The PDK used here is ASAP7 with modified .lib files: the timing, capacitance and power values were changed, while the .lef, .gds and wire RC files are unchanged. All results below are for the modified .lib, and differ from what the original PDK gives.

<file path="config.mk">
export PLATFORM = asap7
export DESIGN_NAME = hist_gray_acc
export DESIGN_NICKNAME = d
export VERILOG_FILES = /design/src/rtl/hist_gray_acc.sv
export SDC_FILE = /design/constraint.sdc
export NUM_CORES = 1
export LEC_CHECK = 0
export CORE_MARGIN = 1.2
export CORE_UTILIZATION = 57
export CORNER = TC
export DETAILED_ROUTE_END_ITERATION = 10
export DONT_BUFFER_PORTS = 1
export PLACE_DENSITY = 0.77
export SYNTH_ARGS = -nofsm -noshare
export SYNTH_HDL_FRONTEND = slang
export SYNTH_SLANG_ARGS = --single-unit
export TC_NLDM_LIB_FILES = /design/modified/asap7sc7p5t_AO_RVT_TT_nldm_211120.lib /design/modified/asap7sc7p5t_INVBUF_RVT_TT_nldm_220122.lib /design/modified/asap7sc7p5t_OA_RVT_TT_nldm_211120.lib /design/modified/asap7sc7p5t_SIMPLE_RVT_TT_nldm_211120.lib /design/modified/asap7sc7p5t_SEQ_RVT_TT_nldm_220123.lib
export TNS_END_PERCENT = 50
</file>
<file path="constraint.sdc">
# times in ps, capacitances in fF
create_clock -name clk -period 276 [get_ports clk]
set_clock_uncertainty 10 [all_clocks]
set_input_delay 55.2 -clock clk [delete_from_list [all_inputs] [get_ports clk]]
set_output_delay 55.2 -clock clk [all_outputs]
set_load 2 [all_outputs]
</file>
<file path="src/rtl/hist_gray_acc.sv">
// Grayscale histogram accumulator: read-modify-write binning into an external
// dual-port RAM, with a read-then-clear dump of all 256 bins at frame end.
module hist_gray_acc #(
    parameter int BITWIDTH = 16
) (
    input  logic                clk,
    input  logic                rst,
    input  logic                pix_valid,
    output logic                pix_ready,
    input  logic [7:0]          pix_data,
    input  logic                pix_last,
    output logic [7:0]          ram_wraddress,
    output logic                ram_wren,
    output logic [BITWIDTH-1:0] ram_data,
    output logic [7:0]          ram_rdaddress,
    output logic                ram_rden,
    input  logic [BITWIDTH-1:0] ram_q,
    output logic                hist_valid,
    output logic [7:0]          hist_bin,
    output logic [BITWIDTH-1:0] hist_count,
    output logic                hist_last
);

    typedef enum logic [1:0] {CLEAR, ACC, DRAIN, DUMP} state_t;

    state_t              state;
    logic [8:0]          cnt;
    logic                accept;

    logic                s1_vld;
    logic [7:0]          s1_addr;
    logic                s2_vld;
    logic [7:0]          s2_addr;
    logic [BITWIDTH-1:0] s2_val;
    logic                s3_vld;
    logic [7:0]          s3_addr;
    logic [BITWIDTH-1:0] s3_val;

    logic                dmp_vld;
    logic [7:0]          dmp_bin;

    logic [BITWIDTH-1:0] fwd;
    logic [BITWIDTH-1:0] inc;

    assign accept = pix_valid & pix_ready;

    // S2 is being written this cycle; S3 was written on the same edge the
    // RAM sampled S1's read address, so the RAM returned stale data.
    always_comb begin
        if (s2_vld && s2_addr == s1_addr)
            fwd = s2_val;
        else if (s3_vld && s3_addr == s1_addr)
            fwd = s3_val;
        else
            fwd = ram_q;
        inc = (&fwd) ? fwd : fwd + BITWIDTH'(1);
    end

    always_comb begin
        ram_wren      = 1'b0;
        ram_wraddress = '0;
        ram_data      = '0;
        ram_rden      = 1'b0;
        ram_rdaddress = '0;
        if (!rst) begin
            if (state == CLEAR) begin
                ram_wren      = 1'b1;
                ram_wraddress = cnt[7:0];
            end else if (dmp_vld) begin
                ram_wren      = 1'b1;
                ram_wraddress = dmp_bin;
            end else if (s2_vld) begin
                ram_wren      = 1'b1;
                ram_wraddress = s2_addr;
                ram_data      = s2_val;
            end
            if (state == DUMP && !cnt[8]) begin
                ram_rden      = 1'b1;
                ram_rdaddress = cnt[7:0];
            end else if (accept) begin
                ram_rden      = 1'b1;
                ram_rdaddress = pix_data;
            end
        end
    end

    always_ff @(posedge clk) begin
        if (rst) begin
            state      <= CLEAR;
            cnt        <= '0;
            pix_ready  <= 1'b0;
            s1_vld     <= 1'b0;
            s1_addr    <= '0;
            s2_vld     <= 1'b0;
            s2_addr    <= '0;
            s2_val     <= '0;
            s3_vld     <= 1'b0;
            s3_addr    <= '0;
            s3_val     <= '0;
            dmp_vld    <= 1'b0;
            dmp_bin    <= '0;
            hist_valid <= 1'b0;
            hist_bin   <= '0;
            hist_count <= '0;
            hist_last  <= 1'b0;
        end else begin
            s1_vld  <= accept;
            s1_addr <= pix_data;
            s2_vld  <= s1_vld;
            s2_addr <= s1_addr;
            s2_val  <= inc;
            s3_vld  <= s2_vld;
            s3_addr <= s2_addr;
            s3_val  <= s2_val;

            // Dump read k returns on ram_q one cycle later, where it is
            // captured for output and the bin is cleared.
            dmp_vld    <= (state == DUMP) && !cnt[8];
            dmp_bin    <= cnt[7:0];
            hist_valid <= dmp_vld;
            hist_bin   <= dmp_vld ? dmp_bin : 8'd0;
            hist_count <= dmp_vld ? ram_q : '0;
            hist_last  <= dmp_vld && (&dmp_bin);

            case (state)
                CLEAR: begin
                    cnt <= cnt + 9'd1;
                    if (cnt == 9'd255) begin
                        state     <= ACC;
                        pix_ready <= 1'b1;
                        cnt       <= '0;
                    end
                end
                ACC: begin
                    if (accept && pix_last) begin
                        state     <= DRAIN;
                        pix_ready <= 1'b0;
                        cnt       <= '0;
                    end
                end
                DRAIN: begin
                    cnt <= cnt + 9'd1;
                    if (cnt[0]) begin
                        state <= DUMP;
                        cnt   <= '0;
                    end
                end
                DUMP: begin
                    // cnt == 256 is the cycle of the final clear write
                    cnt <= cnt + 9'd1;
                    if (cnt[8]) begin
                        state     <= ACC;
                        pix_ready <= 1'b1;
                        cnt       <= '0;
                    end
                end
                default: state <= CLEAR;
            endcase
        end
    end

endmodule

</file>
<file path="asap7_excerpts/config.mk">
# Excerpt of asap7/config.mk
# A value set with ?= is a default, which the design's own settings replace.
export DONT_USE_CELLS          = *x1p*_ASAP7* *xp*_ASAP7*
export DONT_USE_CELLS          += SDF* ICG*
export PLACE_DENSITY ?= 0.60
export MIN_ROUTING_LAYER       ?= M2
export MIN_CLK_ROUTING_LAYER   ?= M4
export MAX_ROUTING_LAYER       ?= M7
</file>
<file path="asap7_excerpts/tech.lef">
# Excerpt of asap7/lef/asap7_tech_1x_201209.lef
LAYER M2
  TYPE ROUTING ;
  DIRECTION HORIZONTAL ;
  WIDTH 0.018 ;
  PITCH 0.045 0.036 ;
END M2
LAYER M3
  TYPE ROUTING ;
  DIRECTION VERTICAL ;
  PITCH 0.036 ;
  WIDTH 0.018 ;
END M3
LAYER M4
  TYPE ROUTING ;
  DIRECTION HORIZONTAL ;
  PITCH 0.048 ;
  WIDTH 0.024 ;
END M4
LAYER M5
  TYPE ROUTING ;
  DIRECTION VERTICAL ;
  PITCH 0.048 ;
  WIDTH 0.024 ;
END M5
LAYER M6
  TYPE ROUTING ;
  DIRECTION HORIZONTAL ;
  PITCH 0.064 ;
  WIDTH 0.032 ;
END M6
LAYER M7
  TYPE ROUTING ;
  DIRECTION VERTICAL ;
  PITCH 0.064 ;
  WIDTH 0.032 ;
  TYPE ROUTING ;
  DIRECTION VERTICAL ;
END M7
# Excerpt of asap7/lef/asap7sc7p5t_28_R_1x_220121a.lef
SITE asap7sc7p5t
  CLASS CORE ;
  SIZE 0.054 BY 0.270 ;
END asap7sc7p5t
</file>
<file path="asap7_excerpts/setRC.tcl">
# Excerpt of asap7/setRC.tcl
# kohm/um and fF/um, for estimates until the routed wires are extracted.
set_layer_rc -layer M2 -resistance 4.62311E-02 -capacitance 1.84542E-01
set_layer_rc -layer M3 -resistance 3.63251E-02 -capacitance 1.53955E-01
set_layer_rc -layer M4 -resistance 2.03083E-02 -capacitance 1.89434E-01
set_layer_rc -layer M5 -resistance 1.93005E-02 -capacitance 1.71593E-01
set_layer_rc -layer M6 -resistance 1.18619E-02 -capacitance 1.76146E-01
set_layer_rc -layer M7 -resistance 1.25311E-02 -capacitance 1.47030E-01
set_wire_rc -signal -resistance 3.23151E-02 -capacitance 1.73323E-01
set_wire_rc -clock -resistance 5.13971E-02 -capacitance 1.44549E-01
</file>
<file path="asap7_excerpts/modified/cells.lib">
/* modified .lib (not the original values) */
/* An excerpt, not the whole library; the values are the modified ones that the flow read. It holds,
   for a selection of cell families, the type with the most instances after synthesis. It also
   covers part of the worst setup path after synthesis. Delay tables are given for some arcs of that
   path, cut to the rows and columns near its slews and loads. Where several tables fit an arc's
   edges, the slowest sets its delay; tables that set no delay on this path are left out. The other
   tables are samples, cut to their first index points. All files have the units and conditions of
   the first. Everything else is left out. */
/* /design/modified/asap7sc7p5t_AO_RVT_TT_nldm_211120.lib (modified) */
library (asap7sc7p5t_AO_RVT_TT_nldm_211120) {
  delay_model : table_lookup;
  capacitive_load_unit (1,ff);
  leakage_power_unit : "1pW";
  time_unit : "1ps";
  voltage_unit : "1V";
  input_threshold_pct_fall : 50;
  input_threshold_pct_rise : 50;
  nom_voltage : 0.7;
  output_threshold_pct_fall : 50;
  output_threshold_pct_rise : 50;
  slew_lower_threshold_pct_fall : 10;
  slew_lower_threshold_pct_rise : 10;
  slew_upper_threshold_pct_fall : 90;
  slew_upper_threshold_pct_rise : 90;
  lu_table_template (delay_template_7x7_x1) {
    variable_1 : input_net_transition;
    variable_2 : total_output_net_capacitance;
  }
  cell (AO21x1_ASAP7_75t_R) {
    area : 0.08748;
    leakage_power () {
      value : 106.773;
    }
    pin (Y) {
      direction : output;
      function : "(A1 * A2) + (B)";
    }
    pin (A1) {
      direction : input;
      capacitance : 0.411459;
      rise_capacitance : 0.411459;
      fall_capacitance : 0.405134;
    }
    pin (A2) {
      direction : input;
      capacitance : 0.421815;
      rise_capacitance : 0.421815;
      fall_capacitance : 0.421511;
    }
    pin (B) {
      direction : input;
      capacitance : 0.422345;
      rise_capacitance : 0.417737;
      fall_capacitance : 0.422345;
    }
  }
  cell (AO221x1_ASAP7_75t_R) {
    area : 0.1458;
    pin (Y) {
      direction : output;
      function : "(A1 * A2) + (B1 * B2) + (C)";
      timing () {
        related_pin : "B1";
        timing_sense : positive_unate;
        timing_type : combinational;
        when : "(A1 * !A2 * B2 * !C)";
        cell_fall (delay_template_7x7_x1) {
          index_1 ("5, 10");
          index_2 ("0.72, 1.44");
          values ( \
            "16.1313, 18.2871", \
            "16.8833, 19.0322" \
          );
        }
      }
    }
    pin (A1) {
      direction : input;
      capacitance : 0.349213;
      rise_capacitance : 0.344042;
      fall_capacitance : 0.349213;
    }
    pin (A2) {
      direction : input;
      capacitance : 0.323828;
      rise_capacitance : 0.32219;
      fall_capacitance : 0.323828;
    }
    pin (B1) {
      direction : input;
      capacitance : 0.383199;
      rise_capacitance : 0.383057;
      fall_capacitance : 0.383199;
    }
    pin (B2) {
      direction : input;
      capacitance : 0.358866;
      rise_capacitance : 0.358866;
      fall_capacitance : 0.35476;
    }
    pin (C) {
      direction : input;
      capacitance : 0.356427;
      rise_capacitance : 0.351686;
      fall_capacitance : 0.356427;
    }
  }
}
/* /design/modified/asap7sc7p5t_INVBUF_RVT_TT_nldm_220122.lib (modified) */
library (asap7sc7p5t_INVBUF_RVT_TT_nldm_211120) {
  lu_table_template (delay_template_7x7_x1) {
    variable_1 : input_net_transition;
    variable_2 : total_output_net_capacitance;
  }
  cell (BUFx2_ASAP7_75t_R) {
    area : 0.0729;
    leakage_power () {
      value : 129.605;
    }
    pin (Y) {
      direction : output;
      function : "A";
    }
    pin (A) {
      direction : input;
      capacitance : 0.518251;
      rise_capacitance : 0.518251;
      fall_capacitance : 0.518203;
    }
  }
  cell (BUFx6f_ASAP7_75t_R) {
    area : 0.1458;
    pin (Y) {
      direction : output;
      function : "A";
      timing () {
        related_pin : "A";
        timing_sense : positive_unate;
        timing_type : combinational;
        cell_fall (delay_template_7x7_x1) {
          index_1 ("5, 10, 20, 40");
          index_2 ("2.88, 5.76, 11.52");
          values ( \
            "11.4162, 13.0351, 15.7422", \
            "12.7338, 14.3541, 17.0666", \
            "15.3075, 16.9048, 19.6176", \
            "19.6371, 21.3137, 24.1207" \
          );
        }
      }
    }
    pin (A) {
      direction : input;
      capacitance : 1.16678;
      rise_capacitance : 1.16564;
      fall_capacitance : 1.16678;
    }
  }
  cell (INVx1_ASAP7_75t_R) {
    area : 0.04374;
    leakage_power () {
      value : 49.1124;
    }
    pin (Y) {
      direction : output;
      function : "!A";
      timing () {
        related_pin : "A";
        timing_sense : negative_unate;
        timing_type : combinational;
        cell_rise (delay_template_7x7_x1) {
          index_1 ("5, 10, 20");
          index_2 ("0.72, 1.44, 2.88");
          values ( \
            "5.18036, 7.38094, 11.6816", \
            "6.52452, 8.71193, 12.9847", \
            "8.6949, 11.4514, 15.8735" \
          );
        }
      }
    }
    pin (A) {
      direction : input;
      capacitance : 0.576533;
      rise_capacitance : 0.576533;
      fall_capacitance : 0.576272;
    }
  }
}
/* /design/modified/asap7sc7p5t_OA_RVT_TT_nldm_211120.lib (modified) */
library (asap7sc7p5t_OA_RVT_TT_nldm_211120) {
  lu_table_template (delay_template_7x7_x1) {
    variable_1 : input_net_transition;
    variable_2 : total_output_net_capacitance;
  }
  cell (OA21x2_ASAP7_75t_R) {
    area : 0.10206;
    leakage_power () {
      value : 133.367;
    }
    pin (Y) {
      direction : output;
      function : "(A1 * B) + (A2 * B)";
      timing () {
        related_pin : "A2";
        timing_sense : positive_unate;
        timing_type : combinational;
        cell_fall (delay_template_7x7_x1) {
          index_1 ("5, 10");
          index_2 ("1.44, 2.88, 5.76");
          values ( \
            "15.6747, 17.9539, 21.7424", \
            "16.5744, 18.861, 22.6401" \
          );
        }
      }
    }
    pin (A1) {
      direction : input;
      capacitance : 0.515856;
      rise_capacitance : 0.508845;
      fall_capacitance : 0.515856;
    }
    pin (A2) {
      direction : input;
      capacitance : 0.543949;
      rise_capacitance : 0.543049;
      fall_capacitance : 0.543949;
    }
    pin (B) {
      direction : input;
      capacitance : 0.532568;
      rise_capacitance : 0.532568;
      fall_capacitance : 0.525553;
    }
  }
}
/* /design/modified/asap7sc7p5t_SIMPLE_RVT_TT_nldm_211120.lib (modified) */
library (asap7sc7p5t_SIMPLE_RVT_TT_nldm_211120) {
  lu_table_template (delay_template_7x7_x1) {
    variable_1 : input_net_transition;
    variable_2 : total_output_net_capacitance;
  }
  power_lut_template (power_template_7x7_x1) {
    variable_1 : input_transition_time;
    variable_2 : total_output_net_capacitance;
  }
  cell (AND2x2_ASAP7_75t_R) {
    area : 0.08748;
    leakage_power () {
      value : 85.378;
    }
    pin (Y) {
      direction : output;
      function : "(A * B)";
      timing () {
        related_pin : "A";
        timing_sense : positive_unate;
        timing_type : combinational;
        cell_rise (delay_template_7x7_x1) {
          index_1 ("5, 10");
          index_2 ("1.44, 2.88, 5.76");
          values ( \
            "10.9881, 13.0143, 16.5346", \
            "11.673, 13.6931, 17.227" \
          );
        }
      }
      internal_power () {
        related_pin : "B";
        rise_power (power_template_7x7_x1) {
          index_1 ("5, 10, 20");
          index_2 ("1.44, 2.88, 5.76");
          values ( \
            "0.278404, 0.291008, 0.303914", \
            "0.273027, 0.285492, 0.298694", \
            "0.263341, 0.270575, 0.282088" \
          );
        }
      }
    }
    pin (A) {
      direction : input;
      capacitance : 0.396327;
      rise_capacitance : 0.396327;
      fall_capacitance : 0.385484;
    }
    pin (B) {
      direction : input;
      capacitance : 0.431584;
      rise_capacitance : 0.43134;
      fall_capacitance : 0.431584;
    }
  }
  cell (NAND2x1_ASAP7_75t_R) {
    area : 0.08748;
    leakage_power () {
      value : 72.076;
    }
    pin (Y) {
      direction : output;
      function : "(!A) + (!B)";
      timing () {
        related_pin : "A";
        timing_sense : negative_unate;
        timing_type : combinational;
        cell_rise (delay_template_7x7_x1) {
          index_1 ("5, 10");
          index_2 ("0.72, 1.44, 2.88");
          values ( \
            "8.30168, 10.673, 15.2982", \
            "9.674, 12.1232, 16.733" \
          );
        }
      }
    }
    pin (A) {
      direction : input;
      capacitance : 0.802048;
      rise_capacitance : 0.802048;
      fall_capacitance : 0.772717;
    }
    pin (B) {
      direction : input;
      capacitance : 0.802168;
      rise_capacitance : 0.800963;
      fall_capacitance : 0.802168;
    }
  }
  cell (NOR2x1_ASAP7_75t_R) {
    area : 0.08748;
    leakage_power () {
      value : 41.852;
    }
    pin (Y) {
      direction : output;
      function : "(!A * !B)";
      timing () {
        related_pin : "A";
        timing_sense : negative_unate;
        timing_type : combinational;
        cell_rise (delay_template_7x7_x1) {
          index_1 ("5, 10, 20");
          index_2 ("0.72, 1.44, 2.88");
          values ( \
            "6.36236, 8.28569, 12.0747", \
            "7.39311, 9.33163, 13.1403", \
            "9.02966, 11.1867, 15.0158" \
          );
        }
      }
      internal_power () {
        related_pin : "B";
        rise_power (power_template_7x7_x1) {
          index_1 ("5, 10, 20");
          index_2 ("0.72, 1.44");
          values ( \
            "0.244047, 0.24883", \
            "0.23631, 0.243669", \
            "0.230997, 0.234919" \
          );
        }
      }
    }
    pin (A) {
      direction : input;
      capacitance : 0.991346;
      rise_capacitance : 0.954106;
      fall_capacitance : 0.991346;
    }
    pin (B) {
      direction : input;
      capacitance : 1.00701;
      rise_capacitance : 1.00701;
      fall_capacitance : 1.00456;
    }
  }
  cell (OR3x1_ASAP7_75t_R) {
    area : 0.08748;
    leakage_power () {
      value : 54.3326;
    }
    pin (Y) {
      direction : output;
      function : "(A) + (B) + (C)";
    }
    pin (A) {
      direction : input;
      capacitance : 0.419971;
      rise_capacitance : 0.419971;
      fall_capacitance : 0.418483;
    }
    pin (B) {
      direction : input;
      capacitance : 0.392674;
      rise_capacitance : 0.384638;
      fall_capacitance : 0.392674;
    }
    pin (C) {
      direction : input;
      capacitance : 0.392877;
      rise_capacitance : 0.384091;
      fall_capacitance : 0.392877;
    }
  }
  cell (OR4x1_ASAP7_75t_R) {
    area : 0.10206;
    pin (Y) {
      direction : output;
      function : "(A) + (B) + (C) + (D)";
      timing () {
        related_pin : "B";
        timing_sense : positive_unate;
        timing_type : combinational;
        cell_fall (delay_template_7x7_x1) {
          index_1 ("5, 10, 20, 40");
          index_2 ("0.72, 1.44, 2.88, 5.76, 11.52");
          values ( \
            "30.5608, 34.1816, 40.0665, 49.8857, 67.4174", \
            "31.4661, 35.0963, 40.9659, 50.7886, 68.3411", \
            "33.4073, 37.0277, 42.8968, 52.7271, 70.2674", \
            "37.5374, 41.1457, 47.0507, 56.8701, 74.3712" \
          );
        }
      }
    }
    pin (A) {
      direction : input;
      capacitance : 0.423284;
      rise_capacitance : 0.423284;
      fall_capacitance : 0.420674;
    }
    pin (B) {
      direction : input;
      capacitance : 0.391817;
      rise_capacitance : 0.384163;
      fall_capacitance : 0.391817;
    }
    pin (C) {
      direction : input;
      capacitance : 0.388922;
      rise_capacitance : 0.381291;
      fall_capacitance : 0.388922;
    }
    pin (D) {
      direction : input;
      capacitance : 0.402735;
      rise_capacitance : 0.393902;
      fall_capacitance : 0.402735;
    }
  }
  cell (XOR2x2_ASAP7_75t_R) {
    area : 0.16038;
    leakage_power () {
      value : 160.328;
    }
    pin (Y) {
      direction : output;
      function : "(A * !B) + (!A * B)";
      timing () {
        related_pin : "A";
        timing_sense : positive_unate;
        timing_type : combinational;
        when : "!B";
        cell_rise (delay_template_7x7_x1) {
          index_1 ("5, 10, 20");
          index_2 ("1.44, 2.88, 5.76");
          values ( \
            "13.4384, 15.7175, 19.6235", \
            "14.1422, 16.4197, 20.3257", \
            "15.4471, 17.714, 21.6063" \
          );
        }
      }
    }
    pin (A) {
      direction : input;
      capacitance : 0.911629;
      rise_capacitance : 0.830756;
      fall_capacitance : 0.911629;
    }
    pin (B) {
      direction : input;
      capacitance : 0.962311;
      rise_capacitance : 0.962311;
      fall_capacitance : 0.954694;
    }
  }
}
/* /design/modified/asap7sc7p5t_SEQ_RVT_TT_nldm_220123.lib (modified) */
library (asap7sc7p5t_SEQ_RVT_TT_nldm_220123) {
  lu_table_template (delay_template_7x7) {
    variable_1 : input_net_transition;
    variable_2 : total_output_net_capacitance;
  }
  power_lut_template (passive_power_template_7x1) {
    variable_1 : input_transition_time;
  }
  cell (DFFHQNx1_ASAP7_75t_R) {
    area : 0.2916;
    leakage_power () {
      value : 206.763;
    }
    pin (QN) {
      direction : output;
      function : "IQN";
      timing () {
        related_pin : "CLK";
        timing_sense : non_unate;
        timing_type : rising_edge;
        cell_fall (delay_template_7x7) {
          index_1 ("5, 10, 20");
          index_2 ("2.88, 5.76");
          values ( \
            "37.7247, 45.6776", \
            "38.8372, 46.7903", \
            "40.9308, 48.8858" \
          );
        }
      }
    }
    pin (CLK) {
      direction : input;
      capacitance : 0.474736;
      rise_capacitance : 0.474467;
      fall_capacitance : 0.474736;
      internal_power () {
        when : "(!D * !QN)";
        fall_power (passive_power_template_7x1) {
          index_1 ("5, 10, 20");
          values ( \
            "1.15915, 1.15222, 1.1403" \
          );
        }
      }
    }
    pin (D) {
      direction : input;
      capacitance : 0.558822;
      rise_capacitance : 0.558822;
      fall_capacitance : 0.555706;
    }
    ff (IQN,IQNN) {
      clocked_on : "CLK";
      next_state : "!D";
    }
  }
}
</file>
(results with the modified .lib)
The excerpt's cells in the synthesized netlist
Instances and area
  DFFHQNx1: count 106, area 30.910 um2
  NOR2x1: count 95, area 8.311 um2
  INVx1: count 54, area 2.362 um2
  AND2x2: count 43, area 3.762 um2
  BUFx2: count 36, area 2.624 um2
  AO21x1: count 35, area 3.062 um2
  NAND2x1: count 25, area 2.187 um2
  OA21x2: count 24, area 2.449 um2
  OR3x1: count 18, area 1.575 um2
  OR4x1: count 15, area 1.531 um2
  XOR2x2: count 10, area 1.604 um2
  AO221x1: count 8, area 1.166 um2
  BUFx6f: count 3, area 0.437 um2
  types not in the excerpt (22): count 106, area 14.697 um2
  total: count 578, area 76.676 um2

Worst setup path after synthesis, arc by arc
Ideal clock, no wire load.
Launch
  path type: register -> register
  launch clock arrival: 0.0 ps
Arc by arc
  DFFHQNx1: arc CLK to QN, edges rise to fall, input slew 0.0 ps, fanout 6, load capacitance 4.34 fF, arc delay 40.6 ps
  OR2x2: arc B to Y, edges fall to fall, input slew 28.3 ps, fanout 1, load capacitance 0.38 fF, arc delay 24.3 ps
  AO221x1: arc B1 to Y, edges fall to fall, input slew 7.2 ps, fanout 1, load capacitance 0.39 fF, arc delay 15.5 ps
  OR4x1: arc B to Y, edges fall to fall, input slew 6.0 ps, fanout 1, load capacitance 1.17 fF, arc delay 33.0 ps
  BUFx6f: arc A to Y, edges fall to fall, input slew 15.3 ps, fanout 7, load capacitance 6.09 fF, arc delay 15.9 ps
  BUFx12f: arc A to Y, edges fall to fall, input slew 8.4 ps, fanout 10, load capacitance 6.23 fF, arc delay 12.8 ps
  OA21x2: arc A2 to Y, edges fall to fall, input slew 6.4 ps, fanout 1, load capacitance 0.43 fF, arc delay 14.3 ps
  AO22x2: arc B2 to Y, edges fall to fall, input slew 5.3 ps, fanout 1, load capacitance 1.17 fF, arc delay 14.8 ps
  BUFx6f: arc A to Y, edges fall to fall, input slew 6.4 ps, fanout 6, load capacitance 4.51 fF, arc delay 12.7 ps
  OR4x1: arc B to Y, edges fall to fall, input slew 7.1 ps, fanout 6, load capacitance 3.39 fF, arc delay 42.2 ps
  OR4x1: arc B to Y, edges fall to fall, input slew 28.5 ps, fanout 1, load capacitance 0.36 fF, arc delay 33.4 ps
  OA211x2: arc B to Y, edges fall to fall, input slew 10.3 ps, fanout 1, load capacitance 1.17 fF, arc delay 23.9 ps
  BUFx6f: arc A to Y, edges fall to fall, input slew 9.7 ps, fanout 1, load capacitance 0.56 fF, arc delay 11.3 ps
End of the path
  arrival: 294.6 ps
  required time: 263.2 ps
  path slack: -31.4 ps

(results with the modified .lib)
==> results by stage <==
Outcome:
- The run finished, with violations left.
- The final reports fail on negative setup slack.

Yosys:
- Sequential elements use 40.3% of the synthesized area.
- The number of instances in the synthesized netlist is 578.
- The share of synthesized area in the top cell type comes to 40.3%.
- The number of nets in the synthesized netlist is 606.
- The synthesized netlist contains 35 unique library cells.
- The average instance in the mapped netlist occupies 0.133 µm².
- Of all cell types, the one taking the most synthesized area is DFFHQNx1_ASAP7_75t_R.
- The synthesized design contains 106 register bits.
- The summed instance area of the synthesized netlist is 76.7 µm².
- The warning count from the yosys run is 1.
- In the post-synthesis netlist, the biggest area contributors are DFFHQNx1_ASAP7_75t_R (40%), NOR2x1_ASAP7_75t_R (11%), AND2x2_ASAP7_75t_R (4.9%).

Power:
- The peak ir drop on the vdd network is 7.24 mV.
- Power spread over the standard cell area amounts to 15900 mW/mm².
- After layout, the design draws a total of 1.38 mW.
- For this design the static power due to leakage is 62.8 nW.

Critical path:
- For the worst setup path, the data required time is 312 ps.
- The kind of start point of the critical path is a flop.
- The worst setup path is of the reg -> reg kind.
- Data arrives at the worst endpoint at 325 ps.
- STA classifies the critical path endpoint as a flop.
- The worst register-to-register path has a depth of 11.
- The largest fanout on the critical path is 12.

Global routing:
- The first global-routing pass estimated 2420 µm of wire.
- Across every metal layer, demand over resource in global routing totals 9.76%.
- Entering global routing, the biggest net connects 46 pins.
- The total overflow left after global routing is 0.
- The number of global-route vias before repair came to 5052.

Layout:
- The fill cell total of the finished layout is 660.
- The post-route non-filler standard cell count is 738.
- The number of diodes added for antenna fixing is 0.
- The library cells used most frequently in the layout, excluding fill and tap cells, are DFFHQNx1_ASAP7_75t_R (106), NOR2x1_ASAP7_75t_R (95), BUFx3_ASAP7_75t_R (67).
- The final layout contains 677 nets.
- Measured on the finished design, the core utilization comes to 66.1%.
- The area growth from synthesis to layout is 13.0%.
- The finished cells cover 86.7 µm².
- The leading cell type in the layout, fill and taps excluded is DFFHQNx1_ASAP7_75t_R.
- Cells with a size suffix above 1 make up 35.0% of the layout.

Drt:
- The first-pass iteration count of the detailed router is 4.
- The via count of the routed design is 5193.
- The number of violations reported at the end of detailed-routing iteration 0 is 114.
- For this block, the routed nets add up to 1510 µm of wire.
- After detailed routing, the average wire length per cell comes to 2.05 µm.
- For this run, design rule violations remaining after detail routing come to 0.
- The ratio of routed vias to standard cells is 7.04.
- Once detail routing completed, the nets flagged for antenna violations numbered 0.

Clocking:
- The CTS root buffer is BUFx4_ASAP7_75t_R.
- After clock tree synthesis, the clock-pin slew on the worst setup and hold paths is 23 ps.
- The number of H-tree levels is 3.
- The clock passes through at most 2 buffers.
- The sink count of the clock tree is 106.
- Counting the buffers created by CTS gives 9.
- The clock tree from TritonCTS is built.
- The later pin in the worst-skew pair is clocked with a latency of 48 ps.

Floorplan:
- The die covers 196 µm².
- The width of the chip is 14.0 µm.
- The initial utilization of the core area, before any placement, comes to 58.5%.
- The number of core rows is 42.
- The die is 14.0 µm tall.
- The core area is 131 µm².
- The number of top-level pins is 89.

Hold path:
- The worst hold path was traced through 2 stages.
- The classification of the worst-slack hold path is in -> reg.

STA:
- The total count of max-transition violations in the final report is 0.
- The count of endpoints failing hold in the final timing report came to 0.
- The routed design could run at a clock period as short as 289 ps.
- The tightest hold path in the finished design has a slack of 2.26 ps.
- The worst pin sits at a relative slew slack of 58.0%.
- The final count of negative-setup-slack endpoints is 9.
- The maximum clock frequency is 3460 MHz.
- Of the available clock period, the critical path in the final layout requires 105%.
- Setup repair after global routing could not meet its margin everywhere.
- The final sum of negative setup slack is -45.1 ps.
- The final critical-path setup slack is -13.2 ps.
- At the pin with the least slew margin, the transition time is 134 ps.

Placement:
- The total cell area at the placement stage is 81.2 µm².
- At the end of routability-driven placement, the weighted congestion stood at 0.529.
- The pre-CTS worst setup slack is -13.3 ps.
- The count of input and output buffers is 0.
- The HPWL after detailed placement is 1120 µm.
- The number of placed instances, taps included is 682.

Job:
- The tool flagged a number of max-cap violations equal to 0.
-- layout make-up --
cell class	instances	area, µm²	area share [%]
Clock buffer	10	1.36	1.56
Clock inverter	6	0.685	0.791
Timing Repair Buffer	104	9.01	10.4
Inverter	54	2.36	2.72
Multi-Input combinational cell	374	39.9	46.0
Tap cell	84	2.45	2.83
Sequential cell	106	30.9	35.7
-- cells by family (layout without fill, tap and decap cells) --
logic type | Yosys count | in the layout | share of synthesized area [%]
buf+inv | 98 | 174 | 7.87
simple gates | 229 | 229 | 27.1
compound gates | 130 | 130 | 21.5
xor+xnor | 15 | 15 | 3.14
flops | 106 | 106 | 40.3
-- per-layer routing --
metal	up-vias	track usage [%]	routed length (µm)
M1	2082	-	-
M2	2758	18.9	509
M3	288	21.6	792
M4	65	3.34	149
M5	0	3.39	59
M6	0	0	0
M7	-	0	0
-- timing repair --
item                       CTS  global route
setup buffers                3             4
gates resized for setup      5             7
hold buffers                33             0
hold endpoints to repair    76             0
pin swaps                    4             6
setup endpoints to repair   16            40
-- final timing paths --
check,slack (ps),end,startpoint
setup reg to reg,-13,s2_val[12],s1_addr[3]
hold / removal,2,pix_ready,rst
setup / recovery,-13,s2_val[12],s1_addr[3]
hold reg to reg,16,s2_vld,s1_vld
-- synth_stat cells (all sizes together) --
master and instances:
AO22 5, XNOR2 5, BUF 44, OR2 7, OR5 3, AOI22 5, AND4 8, AND5 2
OA31 6, OR3 18, AOI21 15, DFFHQN 106, AOI221 14, XOR2 10, AOI211 1, AO221 8
OA211 4, OA221 1, NAND2 25, OAI22 7, OA21 24, OR4 15, AND2 43, AO21 35
OAI21 2, INV 54, OA22 1, NOR3 4, NOR2 95, AO32 2, AND3 9
-- critical path, stage by stage (launching register included) --
cell	delay (ps)
DFFHQNx1_ASAP7_75t_R	43
BUFx3_ASAP7_75t_R	17
NAND2x1_ASAP7_75t_R	6
AO221x1_ASAP7_75t_R	16
OR4x1_ASAP7_75t_R	35
BUFx6f_ASAP7_75t_R	17
BUFx12f_ASAP7_75t_R	14
OA21x2_ASAP7_75t_R	15
AO22x2_ASAP7_75t_R	16
OR4x1_ASAP7_75t_R	40
OR4x1_ASAP7_75t_R	33
OA211x2_ASAP7_75t_R	23
-- registers in the layout (all words and copies together) (netlist names) --
| name | count |
|---|---|
| pix_ready | 1 |
| hist_valid | 1 |
| cnt | 9 |
| dmp_bin | 8 |
| state | 2 |
| s2_val | 16 |
| hist_last | 1 |
| s3_val | 16 |
| s1_vld | 1 |
| s1_addr | 8 |
| s2_vld | 1 |
| hist_bin | 8 |
| s2_addr | 8 |
| s3_vld | 1 |
| hist_count | 16 |
| s3_addr | 8 |
| dmp_vld | 1 |
-- report_power, final --
group	internal [mW]	switching (mW)	leakage, nW
Clock	0.165	0.152	2.21
Sequential	0.936	0.0114	21.2
Combinational	0.0739	0.0383	39.4
Power figures use the tool's default switching activity.
